[config.mk]
export PLATFORM = asap7
export DESIGN_NAME = instr_fetch
export DESIGN_NICKNAME = d
export VERILOG_FILES = /design/src/rtl/instr_fetch.sv
export SDC_FILE = /design/constraint.sdc
export NUM_CORES = 1
export LEC_CHECK = 0
export BUFFER_PORTS_ARGS = -buffer_cell BUFx4_ASAP7_75t_R
export CAP_MARGIN = 25
export CORE_MARGIN = 2
export CORE_UTILIZATION = 53
export CORNER = TC
export DETAILED_ROUTE_END_ITERATION = 16
export PLACE_DENSITY = 0.78
export SYNTH_ARGS = -nofsm -noshare
export SYNTH_HDL_FRONTEND = slang
export SYNTH_SLANG_ARGS = --single-unit
[constraint.sdc]
# times in ps, capacitances in fF
create_clock -name clk -period 275 [get_ports clk]
set_input_delay 55 -clock clk [delete_from_list [all_inputs] [get_ports clk]]
set_output_delay 55 -clock clk [all_outputs]
set_load 0.5 [all_outputs]
[src/rtl/instr_fetch.sv]
// -----------------------------------------------------------------------------
// instr_fetch
//   Fetch stage of the single-issue RISC-V core. Owns the PC, drives the word
//   address into the asynchronous-read instruction ROM, captures the returned
//   word together with its PC into a small FIFO and presents the head entry to
//   decode over a valid/ready handshake. Execute can redirect the PC, which
//   flushes every buffered entry.
//
//   Optional feature (macro FETCH_STATS_EN): adds saturating fetch_count
//   (pops delivered to decode) and redirect_count (redirect cycles) outputs.
//
// Ports
//   clk             system clock, rising edge
//   rst_n           asynchronous active-low reset
//   imem_addr       word address into the instruction ROM (fetch_pc[ADDR_W+1:2])
//   imem_rd         instruction word returned combinationally for imem_addr
//   redirect_valid  execute requests a PC change this cycle
//   redirect_pc     redirect target byte address (bits [1:0] ignored)
//   out_valid       head entry valid
//   out_ready       decode accepts the head entry
//   out_instr       head entry instruction word
//   out_pc          head entry byte PC
//   fetch_count     (FETCH_STATS_EN) number of entries handed to decode
//   redirect_count  (FETCH_STATS_EN) number of redirect cycles seen
// -----------------------------------------------------------------------------
module instr_fetch #(
  parameter int          ADDR_W   = 5,
  parameter logic [31:0] RESET_PC = 32'h0000_0000,
  parameter int          DEPTH    = 2
) (
  input  logic              clk,
  input  logic              rst_n,
  output logic [ADDR_W-1:0] imem_addr,
  input  logic [31:0]       imem_rd,
  input  logic              redirect_valid,
  input  logic [31:0]       redirect_pc,
  output logic              out_valid,
  input  logic              out_ready,
  output logic [31:0]       out_instr,
`ifdef FETCH_STATS_EN
  output logic [31:0]       out_pc,
  output logic [31:0]       fetch_count,
  output logic [15:0]       redirect_count
`else
  output logic [31:0]       out_pc
`endif
);

  localparam int               PTR_W   = (DEPTH > 1) ? $clog2(DEPTH) : 1;
  localparam logic [PTR_W:0]   DEPTH_C = (PTR_W + 1)'(DEPTH);
  localparam logic [PTR_W-1:0] PTR_ONE = {{(PTR_W-1){1'b0}}, 1'b1};
  localparam logic [PTR_W:0]   CNT_ONE = {{PTR_W{1'b0}}, 1'b1};

  logic [31:0]      fetch_pc, fetch_pc_n;
  logic [PTR_W:0]   count, count_n;
  logic [PTR_W-1:0] rd_ptr, rd_n, wr_ptr, wr_n;
  logic             pop, push;
  logic             valid_n;
  logic [31:0]      head_instr_n, head_pc_n;

  logic [31:0] fifo_instr [DEPTH];
  logic [31:0] fifo_pc    [DEPTH];

  // Redirect targets are word aligned; the low bits carry no information.
  logic unused_redirect_lsbs;
  assign unused_redirect_lsbs = ^redirect_pc[1:0];

  // ROM address is a pure slice of the PC, so it wraps modulo 2^ADDR_W.
  assign imem_addr = fetch_pc[ADDR_W+1:2];

  // ---- next-state: handshake, pointers and the next head entry ----
  always_comb begin
    pop          = out_valid & out_ready;
    push         = !redirect_valid & ((count < DEPTH_C) | pop);
    rd_n         = rd_ptr;
    wr_n         = wr_ptr;
    count_n      = count;
    fetch_pc_n   = fetch_pc;
    head_instr_n = out_instr;
    head_pc_n    = out_pc;

    if (redirect_valid) begin
      // Flush wins over any push or pop this cycle.
      rd_n       = '0;
      wr_n       = '0;
      count_n    = '0;
      fetch_pc_n = {redirect_pc[31:2], 2'b00};
    end else begin
      if (push) begin
        wr_n       = wr_ptr + PTR_ONE;
        fetch_pc_n = fetch_pc + 32'd4;
      end
      if (pop) rd_n = rd_ptr + PTR_ONE;
      case ({push, pop})
        2'b10:   count_n = count + CNT_ONE;
        2'b01:   count_n = count - CNT_ONE;
        default: count_n = count;
      endcase
    end

    valid_n = (count_n != '0);
    // The output registers track whatever will sit at the head after this
    // edge; when the new head is the word being written now, take it from
    // the ROM side instead of the (not yet written) FIFO slot. When the
    // buffer goes empty the outputs simply keep their last value.
    if (valid_n) begin
      if (push && (wr_ptr == rd_n)) begin
        head_instr_n = imem_rd;
        head_pc_n    = fetch_pc;
      end else begin
        head_instr_n = fifo_instr[rd_n];
        head_pc_n    = fifo_pc[rd_n];
      end
    end
  end

  // ---- control and output registers ----
  always_ff @(posedge clk or negedge rst_n) begin
    if (!rst_n) begin
      fetch_pc  <= RESET_PC;
      count     <= '0;
      rd_ptr    <= '0;
      wr_ptr    <= '0;
      out_valid <= 1'b0;
      out_instr <= '0;
      out_pc    <= '0;
    end else begin
      fetch_pc  <= fetch_pc_n;
      count     <= count_n;
      rd_ptr    <= rd_n;
      wr_ptr    <= wr_n;
      out_valid <= valid_n;
      out_instr <= head_instr_n;
      out_pc    <= head_pc_n;
    end
  end

  // ---- buffer storage (data only, never observed before being written) ----
  always_ff @(posedge clk) begin
    if (push) begin
      fifo_instr[wr_ptr] <= imem_rd;
      fifo_pc[wr_ptr]    <= fetch_pc;
    end
  end

`ifdef FETCH_STATS_EN
  // ---- statistics counters ----
  // A pop in a redirect cycle is discarded, so it is not counted.
  always_ff @(posedge clk or negedge rst_n) begin
    if (!rst_n) begin
      fetch_count    <= '0;
      redirect_count <= '0;
    end else begin
      if (pop && !redirect_valid && (fetch_count != '1))
        fetch_count <= fetch_count + 32'd1;
      if (redirect_valid && (redirect_count != '1))
        redirect_count <= redirect_count + 16'd1;
    end
  end
`endif

endmodule

== Word level (Yosys, flattened, before mapping) ==
Memories as Yosys holds them, arrays and structs flattened. A register that Yosys moved wholly into a read port is not among the register bits.
Index checks and enable logic that the tools add are counted.
W data, S select, Z words.
Word-level totals
  flip-flop bits (word level): 37
  latch bits: 0
  RAM bits: 128
  ROM bits: 0
  bits of input ports: 68
  output and inout bits: 70
  memories: 2
Operators by class
  add/sub/neg operators: 5
  multiply operators: 0
  div/mod/pow operators: 0
  magnitude comparators: 1
  equal/unequal tests: 2
  shift-type cells: 0
  multiplexer cells: 10
  bitwise operators: 3
  reduce and logical (&&, ||, !) cells: 5
Memory list
  fifo_instr: depth 2, bits a word 32, read ports 1, clocked after memory_dff 1, wr ports 1, RTL line 61  | logic [31:0] fifo_instr [DEPTH];
  fifo_pc: depth 2, bits a word 32, read ports 1, clocked after memory_dff 1, wr ports 1, RTL line 62  | logic [31:0] fifo_pc [DEPTH];
Operators with widths (count)
  $mux W32: 2
  $add A32 B3 Y32 const B: 1
  $mux W1: 6
  $pmux W2 S2: 1
  $reduce_bool A2 Y1: 2
  $logic_not A1 Y1: 3
  $add A1 B1 Y1 const B: 2
  $add A2 B1 Y2 const B: 1
  $and A1 B1 Y1: 2
  $eq A2 B1 Y1 const B: 1
  $eq A2 B2 Y1 const B: 1
  $lt A2 B2 Y1 const B: 1
  $mux W2: 1
  $sub A2 B1 Y2 const B: 1
  $or A1 B1 Y1: 1

== Depth between registers and ports, before layout ==
Gate-level depths: netlist (run 1).
  depth after elaboration: 7
  mapped depth: 9
  gate-level depth less buffers: 6

== Worst setup path after synthesis (run 1) ==
Ideal clock, no wire load.
  path kind: reg-to-reg
  start point: reg fetch_pc[3]
  end point: reg fetch_pc[22]
  library setup time: 8.4 ps
  arrival time: 283.0 ps
  data required time: 266.6 ps
  setup slack: -16.4 ps
  stages on the path, launching flop included: 7
  path buffers: 1
  cell sequence: DFFASRHQNx1 OR4x1 OR4x1 BUFx3 OR5x1 XNOR2x1 AO21x2
On the way
  word-level cells in the longest chain between the ends: 3
RTL lines
  from (decl): RTL line 54  | logic [31:0] fetch_pc, fetch_pc_n;
  from (signal assigned): RTL line 128  | fetch_pc <= fetch_pc_n;
  $add A32 B3 Y32: RTL line 91  | fetch_pc_n = fetch_pc + 32'd4;
  $mux W32: RTL line 89  | if (push) begin
  $mux W32: RTL line 82  | if (redirect_valid) begin
No other way between the ends. The select of a mux whose other input is x is not followed.
A chain may end at the register's enable or synchronous reset.

== Final worst setup path (run 1) ==
  start point: reg out_valid
  end point: reg out_pc[26] (read register of fifo_pc)
On the way
  word-level cells in the longest chain between the ends: 7
  elaborated cells between the ends (all ways): 10
RTL lines
  from (decl): RTL line 37  | output logic out_valid,
  from (signal assigned): RTL line 132  | out_valid <= valid_n;
  $and A1 B1 Y1 *: RTL line 73  | pop = out_valid & out_ready;
  $or A1 B1 Y1: RTL line 74  | push = !redirect_valid & ((count < DEPTH_C) | pop);
  $and A1 B1 Y1: RTL line 74
  $eq A2 B1 Y1 or $eq A2 B2 Y1 (tied branches): RTL line 94  | case ({push, pop})
  $pmux W2 S2: RTL line 94
  $mux W2: RTL line 82
  $reduce_bool A2 Y1: RTL line 101  | valid_n = (count_n != '0);
  to (decl): RTL line 45  | output logic [31:0] out_pc
Mark *: on every way between the ends. The rest lies on a longest branch, timed or not.

==> qor.yml, run 1 <==
status: "finished with violations"
violations: "negative setup slack"
cts-root-buf: "BUFx4"
fin_ws_ps: -19.9
core_sq_um: 274
dieWidth_um: 20.7
maxCapViolations: 0
ios: 138
fmax_ghz: 3.39
drtAntennaViolNets: 0
power_density_nw_per_um2: 20300
first_global_vias: 9882
drc_errors: 0
rr_startpoint: "out_valid$_DFF_PN0_"
ys.flop_type: "DFFHQNx1"
rsz0062_at_grt: "true"
clkSlewWorstSetupHoldPaths_ps: 16
die_area_sq_um: 429
nNetsFinal: 1436
drive_above_1_share_pct: 43.1
synthSimpleGateAreaFrac_pct: 16.8
clk_latency_ps: 99
arrival_ps: 383
syn_avg_cell_area_sq_um: 0.148
peakVddDrop_mv: 14.0
synth_comb_area_leader: "compound AO/OA/AOI/OAI gates"
wl_um: 3390
synthArstFlopShare_pct: 43.9
io_buffers: 133
nFillCells: 1274
syn_area_sq_um: 148
hold_path.class: "in2reg"
min_to: "fifo_instr[1][20]$_DFFE_PP_"
min_period_over_period_pct: 107
synth.yosys.seq_area_share_pct: 49.2
relSlewSlack_pct: 52.3
tritoncts: "built"
cts_made_buffers: 27
vias: 10983
row_count: 61
die_y_um: 20.7
wl_per_cell_um: 2.24
synth_fa_ha_area_share_pct: 0
grt_overflow: 0
synth_compound_area_share_pct: 24.4
yosys-top-cells-area: "DFFASRHQNx1 25%, DFFHQNx1 24%, AO222x2 7.2%"
grt_first_pass_wirelength_um: 5250
dr.first_iter.drc_count: 246
fin_setup_tns_ps: -942
ys_warn_count: 1
synth_common_cells: "124 x DFFHQNx1, 98 x INVx1, 97 x DFFASRHQNx1, 96 x NAND2x1, 95 x OA21x2"
setup.worst_path.start_class: "flip-flop"
cts.sinks: 221
holdCritStartpoint: "imem_rd[20]"
synth_cells: 1003
grt_max_degree: 37
worstPathMaxFanout: 27
reg2reg_to: "out_pc[26]$_DFFE_PN0P_"
critPathKind: "reg2reg"
leakage_uw: 0.147
cts_buffer_depth: 3
fin_crit_ps: 295
holdPathStages: 3
dp_hpwl_um: 2190
synth_top_area_cell: "DFFASRHQNx1"
ys_ff_latch: 221
vias_per_cell: 7.27
r2r_setup_slack_ps: -20
fin_util_pct: 68.8
cp-end-kind: "flip-flop"
finalHoldViolations: 0
synth_cell_types: 34
synthToLayoutAreaGrowth_pct: 27.2
track_usage_pct: 9.11
start_util_pct: 54.1
dr.pass1.iters: 2
synth_top_area_share_pct: 24.8
diodes: 0
tightest_slew_ps: 153
timing.final.max_slew_violations: 0
skew_ps: 7.57
pre_cts_ws_ps: -21.9
critPathRequiredTime_ps: 363
place.gp.congestion: 0.540
htreeDepth: 1
synthXorXnorAreaFrac_pct: 2.32
setup_viol: 82
synth_most_common_cell: "DFFHQNx1"
r2r_cells: 6
[sequential cells by signal (all words and copies together), names as in the netlist]
register	cells
out_valid	1
out_instr	32
out_pc	30
wr_ptr	1
fetch_pc	30
count	2
rd_ptr	1
fifo_pc	60
fifo_instr	64
[cell families after synthesis]
logic type / count (synthesis)
AOI/OAI and AO/OA: 300
and+or+nand+nor: 275
DFF: 221
buffers and inverters: 184
xor gates and xnor gates: 21
other: 2
[placed cells by master (no fill, tap or decap), types with 3 or more instances in the layout]
cell type / count
BUFx2: 107
XNOR2x1: 5
OR3x1: 75
OR4x1: 13
AO222x2: 61
AO22x1: 3
BUFx10: 7
TIEHIx1: 97
OA211x2: 4
BUFx6f: 26
BUFx4f: 10
INVx1: 93
BUFx12f: 4
OA21x2: 95
BUFx8: 24
OR5x1: 10
NAND2x1: 95
AO31x2: 3
AO21x1: 58
INVx3: 4
DFFHQNx1: 124
NOR2x1: 37
XNOR2x2: 15
AND3x1: 4
OAI21x1: 70
AND2x2: 22
INVx4: 4
DFFASRHQNx1: 97
OR2x2: 8
BUFx4: 130
BUFx3: 63
[repair_timing]
action,CTS,global route
cloned,1,1
endpoints found under the setup margin,84,117
pin swaps,13,14
hold buffers,75,20
hold endpoints to repair,155,24
gates resized for setup,29,20
setup buffers,11,4
[stage by stage]
stage               std cells  area, sq um  total power (uW)  hold WS, ps
floorplan                1100          153              2640         33.8
detailed placement       1349          172              2990         64.3
finish                   1511          188              3820         4.81
global route             1511          188              3940       -0.275
CTS                      1486          186              3810        0.342
global placement         1349          172              2980         64.3
[worst max-delay path, stage by stage (launching register included)]
cell,delay (ps)
DFFASRHQNx1,78
INVx3,22
AO21x1,25
AND4x2,42
NOR3x1,25
BUFx6f,35
AO222x2,48
[power by group]
| group | switching, uW | internal [uW] |
|---|---|---|
| clock | 336 | 457 |
| combinational | 544 | 798 |
| sequential | 219 | 1460 |
| total | 1100 | 2720 |
[area by class of cell]
class	instances	area [sq um]	area share, %
clock buffer	49	6.90	3.66
clock inverter	1	0.0729	0.0387
inverter	100	4.64	2.46
multi-input combinational	597	64.7	34.3
sequential	221	72.9	38.7
tap	122	3.56	1.89
tie	99	4.33	2.30
timing repair buffer	322	31.3	16.6
[routing by layer]
layer	share of wire, %	GRT usage [%]	wire, um
M2	36	21.3	1210
M6	0	0	0
M5	2.7	1.69	90
M4	12	2.81	419
M3	49	18.6	1670
M7	0	0	0
[worst max path at each step]
| stage | startpoint | end | slack [ps] | cells past startpoint |
|---|---|---|---|---|
| after global routing | out_valid$_DFF_PN0_ | out_valid | -25 | 3 |
| after detailed placement | fetch_pc[7]$_DFFE_PN0P_ | fetch_pc[22]$_DFFE_PN0P_ | -22 | 5 |
| after CTS | out_valid$_DFF_PN0_ | out_valid | -15 | 3 |
| final | out_valid$_DFF_PN0_ | out_pc[26]$_DFFE_PN0P_ | -20 | 6 |
| after floorplan | fetch_pc[3]$_DFFE_PN0P_ | fetch_pc[22]$_DFFE_PN0P_ | -16 | 6 |
| after global placement | fetch_pc[6]$_DFFE_PN0P_ | fetch_pc[22]$_DFFE_PN0P_ | -21 | 5 |
(Power assumes the default switching activity.)
==> run 2, diff against run 1 <==
--- a/config.mk
+++ b/config.mk
@@ -8,10 +8,11 @@
 export BUFFER_PORTS_ARGS = -buffer_cell BUFx4_ASAP7_75t_R
 export CAP_MARGIN = 25
 export CORE_MARGIN = 2
-export CORE_UTILIZATION = 53
+export CORE_UTILIZATION = 54
 export CORNER = TC
+export CTS_BUF_LIST = BUFx4_ASAP7_75t_R BUFx8_ASAP7_75t_R
 export DETAILED_ROUTE_END_ITERATION = 16
-export PLACE_DENSITY = 0.78
+export PLACE_DENSITY = 0.79
 export SYNTH_ARGS = -nofsm -noshare
 export SYNTH_HDL_FRONTEND = slang
 export SYNTH_SLANG_ARGS = --single-unit
==> qor.yml, run 2 (same netlist as run 1, synthesis figures left out) <==
row_count: 60
clk_latency_ps: 98
place.gp.congestion: 0.563
largest_registers: "fifo_instr: 64 flops, fifo_pc: 60 flops, out_instr: 32 flops"
drtAntennaViolNets: 0
first_global_vias: 9864
grt_first_pass_wirelength_um: 5220
cts_made_buffers: 26
die_y_um: 20.6
fin_ws_ps: -16.6
dieWidth_um: 20.6
drc_errors: 0
top_register: "fifo_instr"
maxCapViolations: 0
critPathRequiredTime_ps: 353
setup_viol: 78
ios: 138
pwr-share-seq_pct: 43.9
wl_um: 3310
final_common_cell: "BUFx4"
dr.pass1.iters: 4
relSlewSlack_pct: 64.5
clkPwrFrac_pct: 21.4
grt_overflow: 0
mostFrequentLayoutCells: "141 x BUFx4, 124 x DFFHQNx1, 97 x DFFASRHQNx1, 97 x TIEHIx1, 96 x NAND2x1"
vias_per_cell: 7.24
fmax_ghz: 3.43
hold_path.class: "in2reg"
io_buffers: 133
violations: "negative setup slack"
setup.worst_path.start_class: "flip-flop"
peakVddDrop_mv: 12.0
cp-end-kind: "flip-flop"
nFillCells: 1269
hold_slack_ps: 5.38
arrival_ps: 370
p_int_uw: 2750
nNetsFinal: 1424
synthToLayoutAreaGrowth_pct: 26.6
drive_above_1_share_pct: 42.4
fin_crit_ps: 292
cts_buffer_depth: 3
status: "finished with violations"
largest_register_ffs: 64
critPathKind: "reg2reg"
leakage_uw: 0.146
wl_per_cell_um: 2.21
finalHoldViolations: 0
p_switching_uw: 1090
cts-root-buf: "BUFx4"
die_area_sq_um: 423
skew_ps: 7.89
core_sq_um: 267
swShare_pct: 28.4
worstPathMaxFanout: 20
dr.first_iter.drc_count: 298
timing.final.max_slew_violations: 0
dp_hpwl_um: 2240
min_period_over_period_pct: 106
grt_max_degree: 40
tightest_slew_ps: 114
clkSlewWorstSetupHoldPaths_ps: 17
cts.sinks: 221
tritoncts: "built"
fin_setup_tns_ps: -938
track_usage_pct: 9.12
htreeDepth: 1
diodes: 0
pre_cts_ws_ps: -19.4
rsz0062_at_grt: "true"
power_density_nw_per_um2: 20500
vias: 10827
start_util_pct: 55.5
pwr-share-comb_pct: 34.7
-- run 2: cell types whose count changed in the layout (fill, tap and decap cells not counted), sizes merged --
cell	before	now
BUF	371	358
-- run 2: routing by layer --
| metal | part of all wire (%) | wire (um) | vias up | global-route usage [%] |
|---|---|---|---|---|
| M1 | - | - | 4089 | - |
| M2 | 36 | 1200 | 5852 | 22.0 |
| M3 | 48 | 1600 | 760 | 18.1 |
| M4 | 13 | 415 | 126 | 2.59 |
| M5 | 3.0 | 98 | 0 | 1.77 |
| M6 | 0 | 0 | 0 | 0 |
| M7 | 0 | 0 | - | 0 |
-- run 2: final timing paths --
path | startpoint | end | slack (ps) | cells past startpoint
max | out_valid$_DFF_PN0_ | out_pc[2]$_DFFE_PN0P_ | -17 | 6
min | imem_rd[15] | fifo_instr[1][15]$_DFFE_PP_ | 5 | 3
max reg2reg | out_valid$_DFF_PN0_ | out_pc[2]$_DFFE_PN0P_ | -17 | 6
min reg2reg | fifo_instr[0][28]$_DFFE_PP_ | fifo_instr[0][28]$_DFFE_PP_ | 65 | 2
max in group asynchronous | rst_n | out_instr[9]$_DFFE_PN0P_ | 204 | 4
min in group asynchronous | rst_n | out_instr[19]$_DFFE_PN0P_ | 17 | 4
-- run 2: through the flow --
stage	std cells	power (uW)	cell area (sq um)	utilization, %
3_3_place_gp	1351	2980	172	64.5
3_5_place_dp	1351	3000	172	64.5
5_1_grt	1496	3960	188	70.3
4_1_cts	1480	3840	186	69.7
6_report	1496	3840	188	70.3
2_1_floorplan	1100	2640	153	-
-- run 2: area by class of cell --
type | count | area (sq um) | share of cell area [%]
Sequential cell | 221 | 72.9 | 38.9
Tie cell | 99 | 4.33 | 2.31
Inverter | 100 | 4.65 | 2.48
Clock buffer | 47 | 7.20 | 3.84
Multi-Input combinational cell | 597 | 64.5 | 34.4
Timing Repair Buffer | 311 | 30.4 | 16.2
Tap cell | 120 | 3.50 | 1.87
Clock inverter | 1 | 0.0583 | 0.0311
-- run 2: power by group through the flow --
stage          logic [uW]  registers [uW]  clock network (uW)
2_1_floorplan         944            1700                   0
3_3_place_gp         1280            1710                   0
3_5_place_dp         1290            1710                   0
4_1_cts              1330            1690                 823
5_1_grt              1400            1710                 853
6_report             1330            1690                 821
-- run 2: timing repair --
action | in CTS | in global routing
pin swaps | 10 | 16
endpoints found under the hold margin | 145 | 10
gates resized for setup | 31 | 12
setup buffers | 11 | 6
hold buffers | 68 | 10
setup endpoints to repair | 83 | 86
cloned | 2 | 0
-- run 2: worst max-delay path, cell delays in order, from the launching register on --
cell and delay, ps:
DFFASRHQNx1 76, INVx3 21, AO21x1 25, AND4x2 43
OA21x2 42, BUFx12f 29, AO222x2 29
==> run 3, diff against run 2 <==
--- a/config.mk
+++ b/config.mk
@@ -12,7 +12,8 @@
 export CORNER = TC
 export CTS_BUF_LIST = BUFx4_ASAP7_75t_R BUFx8_ASAP7_75t_R
 export DETAILED_ROUTE_END_ITERATION = 16
-export PLACE_DENSITY = 0.79
+export PLACE_DENSITY = 0.88
+export REMOVE_ABC_BUFFERS = 1
 export SYNTH_ARGS = -nofsm -noshare
 export SYNTH_HDL_FRONTEND = slang
 export SYNTH_SLANG_ARGS = --single-unit
==> qor.yml, run 3 (same netlist as run 1, synthesis figures left out) <==
status: "finished with violations"
violations: "negative setup slack"
peakVddDrop_mv: 12.2
largest_registers: "fifo_instr: 64 flops, fifo_pc: 60 flops, out_instr: 32 flops"
io_buffers: 133
grtUsagem3_pct: 19.7
m4_usage_pct: 3.15
min_period_over_period_pct: 112
clkSlewWorstSetupHoldPaths_ps: 16
drc_errors: 0
worstPathMaxFanout: 6
ios: 138
diodes: 0
final_common_cell: "BUFx4"
power_uw: 3850
cts-root-buf: "BUFx4"
tritoncts: "built"
arrival_ps: 385
setup.worst_path.start_class: "flip-flop"
critPathRequiredTime_ps: 353
core_sq_um: 267
grt_max_degree: 46
leakage_uw: 0.151
cts_buffer_depth: 3
cp-end-kind: "flip-flop"
critPathKind: "reg2reg"
tightest_slew_ps: 190
finalHoldViolations: 0
maxCapViolations: 0
relSlewSlack_pct: 40.6
pre_cts_ws_ps: -24.1
rsz0062_at_grt: "true"
dr.pass1.iters: 4
dieWidth_um: 20.6
dr.first_iter.drc_count: 337
track_usage_pct: 9.55
mostFrequentLayoutCells: "148 x BUFx4, 124 x DFFHQNx1, 97 x DFFASRHQNx1, 97 x TIEHIx1"
dpl_cell_area_sq_um: 172
fmax_ghz: 3.26
gr-max-usage-layer: "M2"
cts.sinks: 221
fin_util_pct: 71.6
htreeDepth: 1
hold_path.class: "in2reg"
m2_usage_pct: 21.9
top_register: "fifo_instr"
cts_made_buffers: 27
die_y_um: 20.6
vias: 11183
place.gp.congestion: 0.577
nNetsFinal: 1457
power_density_nw_per_um2: 20200
die_area_sq_um: 423
row_count: 60
timing.final.max_slew_violations: 0
setup_viol: 115
dp_hpwl_um: 2260
wl_per_cell_um: 2.28
drtAntennaViolNets: 0
clk_latency_ps: 100
fin_ws_ps: -31.8
grt_overflow: 0
fin_crit_ps: 307
skew_ps: 7.99
final_cell_area_sq_um: 191
wl_um: 3480
drive_above_1_share_pct: 43.9
vias_per_cell: 7.31
largest_register_ffs: 64
first_global_vias: 10265
grt_first_pass_wirelength_um: 5460
synthToLayoutAreaGrowth_pct: 29.0
start_util_pct: 55.5
hold_slack_ps: 3.73
[run 3: final timing paths]
check | startpoint | to | slack (ps) | depth (start not counted)
max | fetch_pc[7]$_DFFE_PN0P_ | fetch_pc[29]$_DFFE_PN0P_ | -32 | 7
min | imem_rd[30] | fifo_instr[1][30]$_DFFE_PP_ | 4 | 3
max reg2reg | fetch_pc[7]$_DFFE_PN0P_ | fetch_pc[29]$_DFFE_PN0P_ | -32 | 7
min reg2reg | fifo_instr[0][16]$_DFFE_PP_ | fifo_instr[0][16]$_DFFE_PP_ | 65 | 2
max in group asynchronous | rst_n | out_instr[28]$_DFFE_PN0P_ | 173 | 4
min in group asynchronous | rst_n | out_instr[14]$_DFFE_PN0P_ | 15 | 4
[run 3: layer usage]
layer | share of wire (%) | up-vias | routed length (um)
M5 | 2.5 | 0 | 88
M6 | 0 | 0 | 0
M1 | - | 4154 | -
M7 | 0 | - | 0
M2 | 34 | 6083 | 1200
M3 | 49 | 852 | 1710
M4 | 14 | 94 | 479
[run 3: what timing repair did]
action	in CTS	in global routing
endpoints found under the setup margin	126	123
hold buffers	73	22
setup buffers	14	15
gates resized for setup	52	18
cloned	11	1
pin swaps	10	17
hold endpoints to repair	160	28
[run 3: where the power goes]
part / internal, uW / switching [uW]
clock network: 448 / 332
registers: 1470 / 227
logic: 824 / 555
total: 2740 / 1110
[run 3: critical path, stage by stage (launching register included)]
cell and delay (ps):
DFFASRHQNx1 63, OR4x1 53, BUFx3 27, OR2x6 28, OR4x1 47, BUFx3 29
OAI21x1 15, AO31x2 23
[run 3: area by class of cell]
class	instances	area (sq um)
Timing Repair Buffer	342	33.6
Multi-Input combinational cell	598	65.2
Clock buffer	46	6.59
Tap cell	120	3.50
Inverter	100	4.64
Clock inverter	3	0.190
Tie cell	99	4.33
Fill cell	1093	75.8
Sequential cell	221	72.9
[run 3: through the flow]
stage	std cells	TNS [ps]
4_1_cts	1495	-1408
2_1_floorplan	1016	-38422
5_1_grt	1529	-2311
3_3_place_gp	1348	-939
6_report	1529	-2058
3_5_place_dp	1348	-1330
